[config.mk]
export PLATFORM = asap7
export DESIGN_NAME = id_ex_stage
export DESIGN_NICKNAME = d
export VERILOG_FILES = /design/src/rtl/rv_core_pkg.sv /design/src/rtl/id_ex_stage_fwd_mux.sv /design/src/rtl/id_ex_stage.sv
export SDC_FILE = /design/constraint.sdc
export NUM_CORES = 1
export LEC_CHECK = 0
export BUFFER_PORTS_ARGS = -buffer_cell BUFx3_ASAP7_75t_R
export CORE_MARGIN = 1.2
export CORE_UTILIZATION = 46
export CORNER = TC
export CTS_BUF_LIST = BUFx2_ASAP7_75t_R
export DETAILED_ROUTE_END_ITERATION = 12
export PLACE_DENSITY = 0.71
export SLEW_MARGIN = 15
export SYNTH_ARGS = -nofsm -noshare
export SYNTH_HDL_FRONTEND = slang
export SYNTH_HIERARCHICAL = 1
export SYNTH_MINIMUM_KEEP_SIZE = 0
export SYNTH_SLANG_ARGS = --single-unit
[constraint.sdc]
# times in ps, capacitances in fF
create_clock -name clk -period 600 [get_ports clk]
set_input_delay 90 -clock clk [delete_from_list [all_inputs] [get_ports clk]]
set_output_delay 90 -clock clk [all_outputs]
set_load 1 [all_outputs]
[src/rtl/rv_core_pkg.sv]
// Shared RV32 core types: ALU opcodes, ID/EX state enum, widths.
// Imported by the ID/EX stage and its forwarding mux.
package rv_core_pkg;

  localparam int XLEN_DEF = 32;
  localparam int RA_W_DEF = 5;

  localparam logic [3:0] ALU_ADD  = 4'b0000;
  localparam logic [3:0] ALU_SLL  = 4'b0001;
  localparam logic [3:0] ALU_SLTU = 4'b0010;
  localparam logic [3:0] ALU_SLT  = 4'b0011;
  localparam logic [3:0] ALU_XOR  = 4'b0100;
  localparam logic [3:0] ALU_SRL  = 4'b0101;
  localparam logic [3:0] ALU_OR   = 4'b0110;
  localparam logic [3:0] ALU_AND  = 4'b0111;
  localparam logic [3:0] ALU_SUB  = 4'b1000;
  localparam logic [3:0] ALU_SRA  = 4'b1101;

  typedef enum logic {
    EMPTY = 1'b0,
    FULL  = 1'b1
  } idex_state_e;

endpackage

[src/rtl/id_ex_stage_fwd_mux.sv]
// Operand forwarding mux: EX/MEM beats MEM/WB beats the stored value.
// x0 never forwards, and a source must be writing to be used.
module fwd_mux
  import rv_core_pkg::*;
#(
  parameter int XLEN = XLEN_DEF,
  parameter int RA_W = RA_W_DEF
) (
  input  logic [RA_W-1:0] rs,
  input  logic [XLEN-1:0] rs_data,
  input  logic [RA_W-1:0] exm_rd,
  input  logic            exm_regwrite,
  input  logic [XLEN-1:0] exm_result,
  input  logic [RA_W-1:0] wb_rd,
  input  logic            wb_regwrite,
  input  logic [XLEN-1:0] wb_result,
  output logic [XLEN-1:0] fwd_data
);

  logic exm_hit;
  logic wb_hit;

  // Qualify each producer, then pick the youngest match.
  always_comb begin
    exm_hit = exm_regwrite && (exm_rd != '0)
              && (exm_rd == rs);
    wb_hit  = wb_regwrite && (wb_rd != '0)
              && (wb_rd == rs);
    fwd_data = rs_data;
    if (exm_hit) begin
      fwd_data = exm_result;
    end else if (wb_hit) begin
      fwd_data = wb_result;
    end
  end

endmodule

[src/rtl/id_ex_stage.sv]
// ID/EX pipeline register: forwarding, load-use bubble, handshakes.
// Optional IDEX_STALL_CNT_EN adds a saturating stall-cycle counter.
module id_ex_stage
  import rv_core_pkg::*;
#(
  parameter int XLEN = XLEN_DEF,
  parameter int RA_W = RA_W_DEF
) (
  input  logic            clk,
  input  logic            rst,
  input  logic            flush,
  input  logic            id_valid,
  output logic            id_ready,
  input  logic [XLEN-1:0] id_pc,
  input  logic [XLEN-1:0] id_rs1_data,
  input  logic [XLEN-1:0] id_rs2_data,
  input  logic [XLEN-1:0] id_imm,
  input  logic [RA_W-1:0] id_rs1,
  input  logic [RA_W-1:0] id_rs2,
  input  logic [RA_W-1:0] id_rd,
  input  logic [3:0]      id_alusel,
  input  logic            id_asrc,
  input  logic            id_bsrc,
  input  logic            id_regwrite,
  input  logic            id_memread,
  input  logic            id_memwrite,
  input  logic [RA_W-1:0] exm_rd,
  input  logic            exm_regwrite,
  input  logic [XLEN-1:0] exm_result,
  input  logic [RA_W-1:0] wb_rd,
  input  logic            wb_regwrite,
  input  logic [XLEN-1:0] wb_result,
  output logic            ex_valid,
  input  logic            ex_ready,
  output logic [XLEN-1:0] A,
  output logic [XLEN-1:0] B,
  output logic [3:0]      ALUsel,
  output logic [XLEN-1:0] ex_store_data,
  output logic [RA_W-1:0] ex_rd,
  output logic            ex_regwrite,
  output logic            ex_memread,
  output logic            ex_memwrite
`ifdef IDEX_STALL_CNT_EN
  ,
  output logic [31:0]     stall_cnt
`endif
);

  idex_state_e     state_q, state_d;
  logic [XLEN-1:0] pc_q, pc_d;
  logic [XLEN-1:0] rs1_data_q, rs1_data_d;
  logic [XLEN-1:0] rs2_data_q, rs2_data_d;
  logic [XLEN-1:0] imm_q, imm_d;
  logic [RA_W-1:0] rs1_q, rs1_d;
  logic [RA_W-1:0] rs2_q, rs2_d;
  logic [RA_W-1:0] rd_q, rd_d;
  logic [3:0]      alusel_q, alusel_d;
  logic            asrc_q, asrc_d;
  logic            bsrc_q, bsrc_d;
  logic            regwrite_q, regwrite_d;
  logic            memread_q, memread_d;
  logic            memwrite_q, memwrite_d;

  logic            full;
  logic            hazard;
  logic            up_xfer;
  logic            stall;
  logic            rs1_hit;
  logic            rs2_hit;
  logic [XLEN-1:0] rs1_fwd;
  logic [XLEN-1:0] rs2_fwd;

  fwd_mux #(.XLEN(XLEN), .RA_W(RA_W)) u_fwd_rs1 (
    .rs           (rs1_q),
    .rs_data      (rs1_data_q),
    .exm_rd       (exm_rd),
    .exm_regwrite (exm_regwrite),
    .exm_result   (exm_result),
    .wb_rd        (wb_rd),
    .wb_regwrite  (wb_regwrite),
    .wb_result    (wb_result),
    .fwd_data     (rs1_fwd)
  );

  fwd_mux #(.XLEN(XLEN), .RA_W(RA_W)) u_fwd_rs2 (
    .rs           (rs2_q),
    .rs_data      (rs2_data_q),
    .exm_rd       (exm_rd),
    .exm_regwrite (exm_regwrite),
    .exm_result   (exm_result),
    .wb_rd        (wb_rd),
    .wb_regwrite  (wb_regwrite),
    .wb_result    (wb_result),
    .fwd_data     (rs2_fwd)
  );

  // Load-use detection and upstream handshake.
  always_comb begin
    full    = (state_q == FULL);
    rs1_hit = (rd_q == id_rs1) && !id_asrc;
    rs2_hit = (rd_q == id_rs2)
              && (!id_bsrc || id_memwrite);
    hazard  = full && memread_q && (rd_q != '0)
              && id_valid && (rs1_hit || rs2_hit);
    stall   = full && !ex_ready;
    id_ready = !flush && !hazard
               && (!full || ex_ready);
    up_xfer = id_valid && id_ready;
  end

  // Next-state: flush, capture, drain, or hold with refresh.
  always_comb begin
    state_d    = state_q;
    pc_d       = pc_q;
    rs1_data_d = rs1_data_q;
    rs2_data_d = rs2_data_q;
    imm_d      = imm_q;
    rs1_d      = rs1_q;
    rs2_d      = rs2_q;
    rd_d       = rd_q;
    alusel_d   = alusel_q;
    asrc_d     = asrc_q;
    bsrc_d     = bsrc_q;
    regwrite_d = regwrite_q;
    memread_d  = memread_q;
    memwrite_d = memwrite_q;
    if (flush) begin
      state_d = EMPTY;
    end else if (up_xfer) begin
      state_d    = FULL;
      pc_d       = id_pc;
      rs1_data_d = id_rs1_data;
      rs2_data_d = id_rs2_data;
      imm_d      = id_imm;
      rs1_d      = id_rs1;
      rs2_d      = id_rs2;
      rd_d       = id_rd;
      alusel_d   = id_alusel;
      asrc_d     = id_asrc;
      bsrc_d     = id_bsrc;
      regwrite_d = id_regwrite;
      memread_d  = id_memread;
      memwrite_d = id_memwrite;
    end else if (full && ex_ready) begin
      state_d = EMPTY;
    end else if (stall) begin
      rs1_data_d = rs1_fwd;
      rs2_data_d = rs2_fwd;
    end
  end

  // Pipeline register bank.
  always_ff @(posedge clk or posedge rst) begin
    if (rst) begin
      state_q    <= EMPTY;
      pc_q       <= '0;
      rs1_data_q <= '0;
      rs2_data_q <= '0;
      imm_q      <= '0;
      rs1_q      <= '0;
      rs2_q      <= '0;
      rd_q       <= '0;
      alusel_q   <= '0;
      asrc_q     <= 1'b0;
      bsrc_q     <= 1'b0;
      regwrite_q <= 1'b0;
      memread_q  <= 1'b0;
      memwrite_q <= 1'b0;
    end else begin
      state_q    <= state_d;
      pc_q       <= pc_d;
      rs1_data_q <= rs1_data_d;
      rs2_data_q <= rs2_data_d;
      imm_q      <= imm_d;
      rs1_q      <= rs1_d;
      rs2_q      <= rs2_d;
      rd_q       <= rd_d;
      alusel_q   <= alusel_d;
      asrc_q     <= asrc_d;
      bsrc_q     <= bsrc_d;
      regwrite_q <= regwrite_d;
      memread_q  <= memread_d;
      memwrite_q <= memwrite_d;
    end
  end

  // Operand selection toward the ALU.
  always_comb begin
    ex_valid      = full;
    A             = asrc_q ? pc_q : rs1_fwd;
    B             = bsrc_q ? imm_q : rs2_fwd;
    ALUsel        = alusel_q;
    ex_store_data = rs2_fwd;
    ex_rd         = rd_q;
    ex_regwrite   = regwrite_q;
    ex_memread    = memread_q;
    ex_memwrite   = memwrite_q;
  end

`ifdef IDEX_STALL_CNT_EN
  logic [31:0] stall_cnt_q, stall_cnt_d;

  // Saturating count of bubble or back-pressure cycles.
  always_comb begin
    stall_cnt_d = stall_cnt_q;
    if ((hazard || stall) && (stall_cnt_q != '1)) begin
      stall_cnt_d = stall_cnt_q + 32'd1;
    end
  end

  // Counter survives flush; only reset clears it.
  always_ff @(posedge clk or posedge rst) begin
    if (rst) begin
      stall_cnt_q <= '0;
    end else begin
      stall_cnt_q <= stall_cnt_d;
    end
  end

  assign stall_cnt = stall_cnt_q;
`endif

endmodule

==> Yosys cells after proc, flatten, opt, wreduce, memory -nomap -nowiden <==
Cells that the tools add are included.
{ "op_classes": {"bitwise": 1, "reduce_logical": 33, "n_eq_ne": 7, "n_mux": 15} }
{ "ops": {"columns": ["op", "n"], "rows": [
  ["$mux 32", 12],
  ["$eq 5x5->1", 6],
  ["$logic_and 1x1->1", 17],
  ["$reduce_bool 5->1", 3],
  ["$logic_not 1->1", 6],
  ["$logic_or 1x1->1", 3],
  ["$mux 1", 3],
  ["$reduce_and 3->1", 1],
  ["$reduce_bool 3->1", 1],
  ["$ne 2x2->1 const B", 1],
  ["$reduce_and 2->1", 1],
  ["$reduce_bool 2->1", 1],
  ["$not 1->1", 1]
]} }
{ "totals": {"inputBits": 233, "output_inout_bits": 110, "wordCells": 70, "reg_bits": 153} }

==> Longest topological paths before layout <==
Gate-level depths: netlist of run 1.
{ "logic_depth": {"ltp_word": 11, "mapped_depth": 9, "mapped_depth_nobuf": 8} }

==> By module <==
Netlist of run 1, hierarchy kept.
{ "by_module_without_submodules": {"columns": ["mod", "cells_per_inst", "area_per_inst_um2", "instances"], "rows": [
  ["id_ex_stage", 1074, 137.329, 1],
  ["fwd_mux", 179, 21.957, 2]
]} }

==> Worst setup path after synthesis of run 1 <==
OpenSTA, ideal clock, no wires.
{ "synth_timing": {"path_type": "input to output", "start": "input exm_rd[2]", "end": "output B[10]", "path_buffers": 1, "slack_ps": 213.4, "required_time_ps": 510.0, "cell_stages": 6, "arrival_time_ps": 296.6, "path_cell_list": "XOR2x1 > OR5x2 > BUFx3 > OR3x1 > OA31x2 > AO21x1"} }
{ "synth_via": {"elab_chain_cells": 5} }
{ "synth_lines": {"columns": ["item", "line", "rtl"], "rows": [
  ["start: declaration", "id_ex_stage.sv:27", "input logic [RA_W-1:0] exm_rd,"],
  ["$reduce_bool 5->1", "id_ex_stage_fwd_mux.sv:25", "exm_hit = exm_regwrite && (exm_rd != '0)"],
  ["$logic_and 1x1->1", "id_ex_stage_fwd_mux.sv:25", null],
  ["$logic_and 1x1->1 *", "id_ex_stage_fwd_mux.sv:26", "&& (exm_rd == rs);"],
  ["$mux 32 *", "id_ex_stage_fwd_mux.sv:30", "if (exm_hit) begin"],
  ["via ex_store_data[10]", "id_ex_stage.sv:38", "output logic [XLEN-1:0] ex_store_data,"],
  ["$mux 32 *", "id_ex_stage.sv:191", "B = bsrc_q ? imm_q : rs2_fwd;"],
  ["end: declaration", "id_ex_stage.sv:36", "output logic [XLEN-1:0] B,"]
]} }
Mark *: on every way through the listed nets, which the timed path passes. The rest lies on a longest branch.

==> Worst setup path in the final report of run 1 <==
{ "layout_timing": {"start": "register rs2_q[4]", "end": "output B[19]"} }
{ "layout_via": {"elab_chain_cells": 5} }
{ "layout_lines": {"columns": ["item", "line", "rtl"], "rows": [
  ["start: declaration", "id_ex_stage.sv:55", "logic [RA_W-1:0] rs2_q, rs2_d;"],
  ["start signal: assignment", "id_ex_stage.sv:176", "rs2_q <= rs2_d;"],
  ["$eq 5x5->1", "id_ex_stage_fwd_mux.sv:28", "&& (wb_rd == rs);"],
  ["$logic_and 1x1->1", "id_ex_stage_fwd_mux.sv:28", null],
  ["$mux 32", "id_ex_stage_fwd_mux.sv:32", "end else if (wb_hit) begin"],
  ["$mux 32 *", "id_ex_stage_fwd_mux.sv:30", null],
  ["$mux 32 *", "id_ex_stage.sv:191", null]
]} }
Mark *: on every way between the ends. The rest lies on a longest branch, timed or not.

==> metrics, run 1 <==
worst-path maximum fanout 32; outcome finished clean; Post-Syn Area 181 sq um; antenna diode count 0; Routed WL 5670 um; Total Neg Setup Slack 0 ps; # rows 72; Area after DPL 213 sq um; most frequent cells in the layout BUFx3 (364), INVx1 (244), AOI21x1 (155); Post-synth top flop DFFASRHQNx1; Net Sw Power 409 uW; Max VDD drop 1.13 mV; WL M2 1790 um; register area share after synthesis 32.0%; first-pass GRT wire length 8370 um; Initial Util 47.2%; routability cong. 0.615; CP max-delay cell AO21x1; Core Footprint 384 sq um; Synth area leaders DFFASRHQNx1 (32%), AOI21x1 (10%), OA211x2 (9.8%); Netlist cell types 27; overall power 1.05 mW; Placed Instances 1,948; Crit path largest cell delay 100 ps; die area 495 sq um; FMAX 1.72 GHz; vias in the first global route 14,300; Sequential Area 58.0 sq um; DR WL M4 757 um; Layout fillers 2,204; non-filler instance count after layout 1,984; CP endpoint kind output pin; Worst-Skew Late Latency 99 ps; Hold Crit Class input port to asynchronous set/reset pin; largest area contributor in the netlist DFFASRHQNx1; max_cap viols 0; RSZ-0062 raised after global routing false; nets@finish 2,060; CP delay by family, top compound AO/OA/AOI/OAI gates; DR vias 15,900; Yosys Warn Count 34; mean number of vias per cell 8.02; # port buffers 342; Root Buffer BUFx2; Leak 158 nW; pwr dens 4870 nW/um^2; # H-tree levels 4; Final setup viols 0; final hold violation count 0; Die Span X 22.2 um; CTS tree done; number of synthesized register bits 153; 1st-pass router iterations 4; Min Clock Period, post-route 580 ps; type of the worst setup path flip-flop to output pin; Req. time, crit path 510 ps; CP arrival 490 ps; clock sinks 153; Final Cycle Share 96.7%; initial DRC count 451; DR WL/cell 2.86 um; mean post-synth cell area 0.127 sq um; drt drc 0; Int Pwr 641 uW; Die H 22.2 um; CTS Buffer Depth 2; area of the multi-input gates 100 sq um; CP bufs+invs 2; slew margin rel. 2.00%; Overflow after GRT 0; most common cell after layout, fill and taps aside BUFx3; sw frac 39.0%; Fin Clk Skew 8.08 ps; GRT Total Usage 13.5%; share of layout cells above drive strength 1 39.4%; async set or reset register ratio after synthesis 100%; final slew viol count 0; ANT nets after route 0; I/O pin count 343; Worst Tran Pin Value 314 ps; Worst-path clk slew 41 ps; post-detail-place hpwl 4090 um; post-route cell area 216 sq um; largest net degree at the start of global routing 153; clock network power share 14.8%; TritonCTS Buffers 17; part of the power in registers 36.1%; Worst Setup Start Kind flip-flop; wire length on M3 2790 um; area grow syn2layout 19.1%; Logic pwr share 49.2%; Mapped Cells 1,432; share of the synthesized area in the top cell type 32.0%; crit-path cells INVx1 -> AND2x2 -> AO21x1 -> AND5x1 -> OA31x2 -> AO21x1 -> BUFx3; most used cell along the critical path AO21x1
## Yosys cell counts (7+ instances only)
| cell type | number |
|---|---|
| DFFASRHQNx1 | 153 |
| NOR2x1 | 131 |
| XNOR2x2 | 11 |
| OA31x2 | 64 |
| AOI21x1 | 155 |
| AO21x1 | 131 |
| INVx1 | 245 |
| OA21x2 | 67 |
| OA211x2 | 152 |
| BUFx6f | 10 |
| AND5x1 | 65 |
| BUFx2 | 105 |
| BUFx3 | 28 |
| OR3x1 | 65 |
| OR4x1 | 7 |
| XOR2x2 | 15 |
## sequential cells by signal (all words and copies together) (netlist names), 4 cells and up
| signal | flops |
|---|---|
| ex_rd | 5 |
| pc_q | 32 |
| rs1_data_q | 32 |
| ALUsel | 4 |
| rs2_data_q | 32 |
| imm_q | 32 |
| rs2_q | 5 |
| rs1_q | 5 |
## metal layers
| metal | share of wire [%] | global-route usage, % | vias to the layer above |
|---|---|---|---|
| M7 | 0.035 | 0 | - |
| M6 | 0 | 0 | 4 |
| M5 | 5.7 | 5.49 | 6 |
| M4 | 13 | 6.52 | 256 |
| M3 | 49 | 27.0 | 1289 |
| M2 | 32 | 27.0 | 8728 |
| M1 | - | - | 5625 |
## final timing paths
check / endpoint / slack [ps] / cells after the start / from
worst min register to register: ALUsel[0] / 55 / 1 / ALUsel[0]
max in group asynchronous: rs2_data_q[12] / 437 / 4 / rst
min in group clk: imm_q[28] / 17 / 4 / id_imm[28]
worst max register to register: rs2_data_q[18] / 128 / 7 / ex_rd[3]
worst max-delay path: B[19] / 20 / 7 / rs2_q[4]
worst min-delay path: ex_memread / 11 / 3 / rst
## kinds of logic after synthesis
kind of cell              count (synthesis)  share of synthesized area (%)
DFF                                     153                           32.0
AOI/OAI and AO/OA                       571                           37.7
and+or+nand+nor                         285                           15.1
xor gates and xnor gates                 28                           2.49
other                                     1                         0.0241
buffers and inverters                   394                           12.7
## metrics by stage
stage,worst slack (ps),utilization [%],hold WS (ps)
floorplan,94.8,-,56.0
global placement,116,55.4,57.6
detailed placement,114,55.4,57.8
CTS,17.0,56.0,0.266
global route,4.50,56.2,1.08
finish,19.9,56.2,10.9
## worst register-to-register path, delay by kind of cell (launching register included)
kind / cells / stage delay [ps]
AO/OA/AOI/OAI: 3 / 167
XOR/XNOR: 1 / 46
buffers and inverters: 2 / 122
flip-flops: 1 / 88
AND/OR/NAND/NOR: 1 / 41
## final cells by class
class	instances	share of cell area [%]
multi-input cells	885	46.5
flip-flops and latches	153	26.9
repair buffers	372	15.5
inverters	245	4.99
tie cells	153	3.10
well taps	144	1.95
clock buffers	21	0.709
clock inverters	11	0.338
## power groups by stage
| stage | combinational [mW] | sequential [mW] | clock, mW |
|---|---|---|---|
| floorplan | 0.368 | 0.383 | 0 |
| global placement | 0.510 | 0.387 | 0 |
| detailed placement | 0.513 | 0.388 | 0 |
| CTS | 0.515 | 0.379 | 0.157 |
| global route | 0.538 | 0.382 | 0.167 |
| finish | 0.516 | 0.379 | 0.155 |
## repair_timing
| action | CTS | global route |
|---|---|---|
| setup buffers | 0 | 0 |
| hold endpoints to repair | 2 | 1 |
| gates resized for setup | 0 | 1 |
| endpoints found under the setup margin | 0 | 16 |
| hold buffers | 1 | 1 |
Power figures use the tool's default switching activity.
==> inputs of run 2 (changes only) <==
--- a/config.mk
+++ b/config.mk
@@ -7,11 +7,11 @@
 export LEC_CHECK = 0
 export BUFFER_PORTS_ARGS = -buffer_cell BUFx3_ASAP7_75t_R
 export CORE_MARGIN = 1.2
-export CORE_UTILIZATION = 46
+export CORE_UTILIZATION = 57
 export CORNER = TC
 export CTS_BUF_LIST = BUFx2_ASAP7_75t_R
 export DETAILED_ROUTE_END_ITERATION = 12
-export PLACE_DENSITY = 0.71
+export PLACE_DENSITY = 0.85
 export SLEW_MARGIN = 15
 export SYNTH_ARGS = -nofsm -noshare
 export SYNTH_HDL_FRONTEND = slang
==> run 2 against run 1 <==
Effect of this change:
- register-to-register slack better by 24 ps
- cell area down 0.64%
- setup slack improved by 15 ps
- final cell count is 1.2% lower
- clock-buffer cell count is 2 lower
- total power fell by 0.71%
- via count is 1.8% lower
- fmax increased by 2.6%
- global-route usage is 1.2 points higher
- die area shrank 17%
==> metrics, run 2 (same netlist as run 1, synthesis figures left out) <==
outcome finished clean (unchanged); non-filler instance count after layout 1,960 (was 1,984); sw frac 38.7% (was 39.0%); Logic pwr share 49.0% (was 49.2%); area of the multi-input gates 100 sq um (about the same); clock network power share 15.0% (was 14.8%); clock sinks 153 (unchanged); Int Pwr 639 uW (was 641 uW); drt drc 0 (unchanged); DR WL/cell 2.59 um (was 2.86 um); DR WL M4 801 um (was 757 um); Fin Hold WS 11.1 ps (was 10.9 ps); routability cong. 0.593 (was 0.615); CP arrival 475 ps (was 490 ps); CTS tree done (unchanged); first-pass GRT wire length 7620 um (was 8370 um); GRT Total Usage 14.7% (was 13.5%); Fin Clk Skew 9.70 ps (was 8.08 ps); Sequential Area 58.0 sq um (unchanged); Net Sw Power 404 uW (was 409 uW); die area 409 sq um (was 495 sq um); type of the worst setup path flip-flop to output pin (unchanged); Overflow after GRT 0 (unchanged); # H-tree levels 4 (unchanged); Worst Tran Pin Value 287 ps (was 314 ps); Layout fillers 1,664 (was 2,204); Worst-path clk slew 44 ps (was 41 ps); CP delay by family, top simple AND/OR/NAND/NOR gates (was compound AO/OA/AOI/OAI gates); Worst-Skew Late Latency 89 ps (was 99 ps); CP max-delay cell DFFASRHQNx1 (was AO21x1); # port buffers 342 (unchanged); CP bufs+invs 2 (unchanged); CTS resizes 0 (unchanged); post-detail-place hpwl 3770 um (was 4090 um); max_cap viols 0 (unchanged); Min Clock Period, post-route 565 ps (was 580 ps); 1st-pass router iterations 4 (unchanged); pwr dens 4860 nW/um^2 (was 4870 nW/um^2); crit-path cells INVx1 -> XOR2x2 -> OR5x2 -> NOR2x2 -> OA31x2 -> AO21x1 -> BUFx3 (was INVx1 -> AND2x2 -> AO21x1 -> AND5x1 -> OA31x2 -> AO21x1 -> BUFx3); nets@finish 2,051 (was 2,060); Die Span X 20.2 um (was 22.2 um); most frequent cells in the layout BUFx3 (354), INVx1 (244), AOI21x1 (155) (was BUFx3 (364), INVx1 (244), AOI21x1 (155)); final slew viol count 0 (unchanged); TritonCTS Buffers 17 (unchanged); RSZ-0062 raised after global routing false (unchanged); vias in the first global route 14,100 (was 14,300); Routed WL 5090 um (was 5670 um); Max VDD drop 1.73 mV (was 1.13 mV); Core Footprint 312 sq um (was 384 sq um); antenna diode count 0 (unchanged); Post-CTS Setup Inserts 0 (unchanged); Hold Crit Class input port to asynchronous set/reset pin (unchanged); Final setup viols 0 (unchanged); part of the power in registers 36.0% (was 36.1%); I/O pin count 343 (unchanged); hold buffers post-CTS 0 (was 1); share of layout cells above drive strength 1 39.1% (was 39.4%); WL M2 1500 um (was 1790 um); largest net degree at the start of global routing 107 (was 153); ANT nets after route 0 (unchanged); most common cell after layout, fill and taps aside BUFx3 (unchanged); FMAX 1.77 GHz (was 1.72 GHz); # rows 65 (was 72); Leak 156 nW (was 158 nW); slew margin rel. 10.2% (was 2.00%); overall power 1.04 mW (was 1.05 mW); Initial Util 58.1% (was 47.2%); Final Cycle Share 94.2% (was 96.7%); CTS Buffer Depth 2 (unchanged); Total Neg Setup Slack 0 ps (unchanged); DR vias 15,600 (was 15,900); mean number of vias per cell 7.97 (was 8.02); Root Buffer BUFx2 (unchanged); final hold violation count 0 (unchanged); initial DRC count 403 (was 451); wire length on M3 2480 um (was 2790 um); area grow syn2layout 18.3% (was 19.1%); Req. time, crit path 510 ps (about the same); Worst Setup Start Kind flip-flop (unchanged); Placed Instances 1,929 (was 1,948); worst-path maximum fanout 32 (unchanged); CP endpoint kind output pin (unchanged); Crit path largest cell delay 74 ps (was 100 ps); Die H 20.2 um (was 22.2 um)
[run 2: changes by cell type in the layout (fill, tap and decap cells not counted), sizes merged]
cell,delta
INV,+1
NOR2,-1
BUF,-10
[run 2: metrics by stage]
| step | utilization [%] | setup WS, ps | cell area, sq um |
|---|---|---|---|
| 2_1_floorplan | - | 94.8 | 188 |
| 3_3_place_gp | 67.9 | 122 | 212 |
| 3_5_place_dp | 68.0 | 121 | 212 |
| 4_1_cts | 68.8 | 37.9 | 214 |
| 5_1_grt | 68.8 | 15.2 | 214 |
| 6_report | 68.8 | 34.6 | 214 |
[run 2: final timing paths]
kind                                       end  startpoint  slack [ps]  cells after the start
worst max-delay path                     A[16]    rs1_q[3]          35                      7
worst min-delay path                   pc_q[6]         rst          11                      2
worst max register to register  rs2_data_q[16]    ex_rd[4]         152                      6
worst min register to register        rs2_q[2]    rs2_q[2]          55                      1
max in group asynchronous       rs2_data_q[15]         rst         408                      3
min in group clk                    ex_memread    id_valid          17                      3
[run 2: power by group through the flow]
stage | registers [mW] | clock network, mW | logic [mW]
floorplan | 0.383 | 0 | 0.368
global placement | 0.384 | 0 | 0.501
detailed placement | 0.385 | 0 | 0.508
CTS | 0.375 | 0.157 | 0.509
global route | 0.379 | 0.167 | 0.532
finish | 0.376 | 0.157 | 0.511
[run 2: metal layers]
metal	GRT usage, %	vias up
M1	-	5604
M2	29.2	8314
M3	29.8	1430
M4	7.76	265
M5	5.09	4
M6	0	0
M7	0	-
[run 2: cell type report]
type / instances / area share, %
inverter: 245 / 5.02
clock inverter: 12 / 0.449
sequential: 153 / 27.1
multi-input combinational: 884 / 46.7
tap: 130 / 1.77
timing repair buffer: 364 / 15.2
tie: 153 / 3.12
clock buffer: 19 / 0.646
==> inputs of run 3 (changes only) <==
--- a/config.mk
+++ b/config.mk
@@ -5,6 +5,7 @@
 export SDC_FILE = /design/constraint.sdc
 export NUM_CORES = 1
 export LEC_CHECK = 0
+export ABC_AREA = 1
 export BUFFER_PORTS_ARGS = -buffer_cell BUFx3_ASAP7_75t_R
 export CORE_MARGIN = 1.2
 export CORE_UTILIZATION = 57
==> run 3 against run 2 <==
Effect of this change:
- clock-buffer cell count shrank 2
- sequential share of layout area shrank 0.44 points
- global-route usage shrank 0.75 points
- synthesized cell count shrank 4.5%
- register-to-register slack lost 13 ps
- final cell count grew 0.10%
- flip-flop and latch count is the same
==> metrics, run 3 <==
share of the synthesized area in the top cell type 32.0% (about the same); largest area contributor in the netlist DFFASRHQNx1 (unchanged); Hold Crit Class input port to flip-flop (was input port to asynchronous set/reset pin); DR WL/cell 2.43 um (was 2.59 um); DR vias 14,700 (was 15,600); FMAX 1.81 GHz (was 1.77 GHz); initial DRC count 296 (was 403); Total Neg Setup Slack 0 ps (unchanged); Final setup viols 0 (unchanged); Final Cycle Share 92.0% (was 94.2%); largest family of logic cells by synthesized area compound AO/OA/AOI/OAI gates (unchanged); XOR/XNOR Fraction of Synth Area 3.22% (was 2.49%); # rows 65 (unchanged); # H-tree levels 4 (unchanged); async set or reset register ratio after synthesis 100% (unchanged); Die H 20.2 um (about the same); die area 410 sq um (was 409 sq um); # port buffers 342 (unchanged); clock sinks 153 (unchanged); mean post-synth cell area 0.133 sq um (was 0.127 sq um); final hold violation count 0 (unchanged); Worst-path clk slew 42 ps (was 44 ps); Area after DPL 212 sq um (about the same); register area share after synthesis 32.0% (about the same); vias in the first global route 13,600 (was 14,100); Worst Setup Start Kind flip-flop (unchanged); adder-cell share of the synthesized area 0% (unchanged); routability cong. 0.561 (was 0.593); Yosys Warn Count 34 (unchanged); most common cell in the netlist AOI21x1 (was INVx1); pwr dens 4750 nW/um^2 (was 4860 nW/um^2); worst-path maximum fanout 64 (was 32); mean number of vias per cell 7.48 (was 7.97); RR Endpoint imm_q[26] (was rs2_data_q[16]); post-route cell area 218 sq um (was 214 sq um); type of the worst setup path flip-flop to output pin (unchanged); Core Footprint 312 sq um (unchanged); R2R Path Start ex_rd[4] (unchanged); RSZ-0062 raised after global routing false (unchanged); Overflow after GRT 0 (unchanged); most frequent cells in the layout BUFx3 (353), AOI21x1 (224), NOR2x1 (168) (was BUFx3 (354), INVx1 (244), AOI21x1 (155)); Netlist cell types 27 (unchanged); first-pass GRT wire length 7240 um (was 7620 um); Max VDD drop 1.46 mV (was 1.73 mV); Mapped Cells 1,367 (was 1,432); Fin Clk Skew 6.73 ps (was 9.70 ps); max_cap viols 0 (unchanged); outcome finished clean (unchanged); r2r setup slk 139 ps (was 152 ps); Die Span X 20.2 um (about the same); nets@finish 2,052 (was 2,051); I/O pin count 343 (unchanged); hold buffers post-CTS 0 (unchanged); Req. time, crit path 510 ps (about the same); drt drc 0 (unchanged); slew margin rel. 32.4% (was 10.2%); Min Clock Period, post-route 552 ps (was 565 ps); Post-Syn Area 181 sq um (about the same); compound-cell area share of the yosys netlist 31.3% (was 37.7%); Routed WL 4780 um (was 5090 um); Initial Util 58.2% (was 58.1%); Synth area leaders DFFASRHQNx1 (32%), AOI21x1 (14%), OAI21x1 (8.4%) (was DFFASRHQNx1 (32%), AOI21x1 (10%), OA211x2 (9.8%)); Root Buffer BUFx2 (unchanged); CTS Buffer Depth 2 (unchanged); Worst Tran Pin Value 216 ps (was 287 ps); 1st-pass router iterations 4 (unchanged); CTS resizes 0 (unchanged); largest net degree at the start of global routing 83 (was 107); TritonCTS Buffers 17 (unchanged); Post-CTS Setup Inserts 0 (unchanged); final slew viol count 0 (unchanged); Worst-Skew Late Latency 88 ps (was 89 ps); CTS tree done (unchanged); worst r2r path cells 9 (was 6); number of synthesized register bits 153 (unchanged); area grow syn2layout 20.1% (was 18.3%); ANT nets after route 0 (unchanged); Simple-Gate Fraction of Synth Area 22.7% (was 15.1%); Leak 159 nW (was 156 nW); Critical Path End B[20] (was A[16]); most common cell after layout, fill and taps aside BUFx3 (unchanged); CP arrival 462 ps (was 475 ps); GRT Total Usage 13.9% (was 14.7%); Worst setup startpoint rs2_q[0] (was rs1_q[3]); CP endpoint kind output pin (unchanged); share of layout cells above drive strength 1 30.0% (was 39.1%); Post-synth top flop DFFASRHQNx1 (unchanged); synth cell count leaders AOI21x1 (224), NOR2x1 (168), INVx1 (164), DFFASRHQNx1 (153), OAI21x1 (131) (was INVx1 (245), AOI21x1 (155), DFFASRHQNx1 (153), OA211x2 (152)); antenna diode count 0 (unchanged); post-detail-place hpwl 3430 um (was 3770 um)
-- run 3: cell count changes after synthesis, sizes merged, moves of 63 or more --
| cell | delta |
|---|---|
| AO21 | -64 |
| OA211 | -152 |
| INV | -76 |
| AOI22 | +64 |
| OA21 | -66 |
| OAI21 | +130 |
| OA31 | -64 |
| AOI21 | +69 |
| AND5 | -65 |
| OR3 | -63 |
| NAND3 | +70 |
-- run 3: per-layer routing --
layer	GRT usage [%]	vias to the layer above	wire length, um
M5	5.14	4	260
M3	27.1	1240	2250
M6	0	0	4
M1	-	5312	-
M2	30.6	7882	1540
M7	0	-	0
M4	5.61	235	719
-- run 3: cells by family (layout without fill, tap and decap cells) --
logic type      Yosys count  in the layout
xor+xnor                 36             36
flops                   153            153
other cells               1            153
simple gates            392            392
compound gates          487            487
buf+inv                 298            611
-- run 3: cell type report --
cell class	count	area, sq um
multi-input cells	915	104
fillers	1598	93.9
flip-flops and latches	153	58.0
repair buffers	410	36.0
inverters	169	7.54
tie cells	153	6.69
well taps	130	3.79
clock buffers	17	1.24
clock inverters	15	1.06
-- run 3: worst min-delay path by stage --
stage                              start              to  depth (start not counted)
after floorplan                ALUsel[0]       ALUsel[0]                          1
after global placement        ex_memread      ex_memread                          1
after detailed placement  rs2_data_q[20]  rs2_data_q[20]                          1
after CTS                       id_pc[8]         pc_q[8]                          3
after global routing                 rst       imm_q[25]                          2
final                           id_pc[0]         pc_q[0]                          3
-- run 3: metrics by stage --
stage          hold slack [ps]  utilization [%]  power, mW  std cells  worst slack, ps
3_3_place_gp              57.3             68.1      0.876       1885              145
5_1_grt                  -3.45             69.9       1.07       1962             26.9
4_1_cts                   2.25             68.8       1.03       1917             56.4
6_report                  9.96             69.9       1.03       1962             47.9
2_1_floorplan             56.0                -      0.727       1519             94.8
3_5_place_dp              57.9             68.1      0.883       1885              143
-- run 3: critical path, cell delays in order (launching register included) --
cell and delay [ps]:
DFFASRHQNx1 71, INVx1 20, XOR2x2 38, NOR2x1 10, INVx1 16, NOR3x2 18
BUFx6f 35, AND2x2 53, AOI21x1 19, AO21x1 24, BUFx3 18
-- run 3: power breakdown --
group / internal (mW) / switching (mW)
Sequential: 0.333 / 0.0503
Combinational: 0.234 / 0.263
Clock: 0.0375 / 0.116
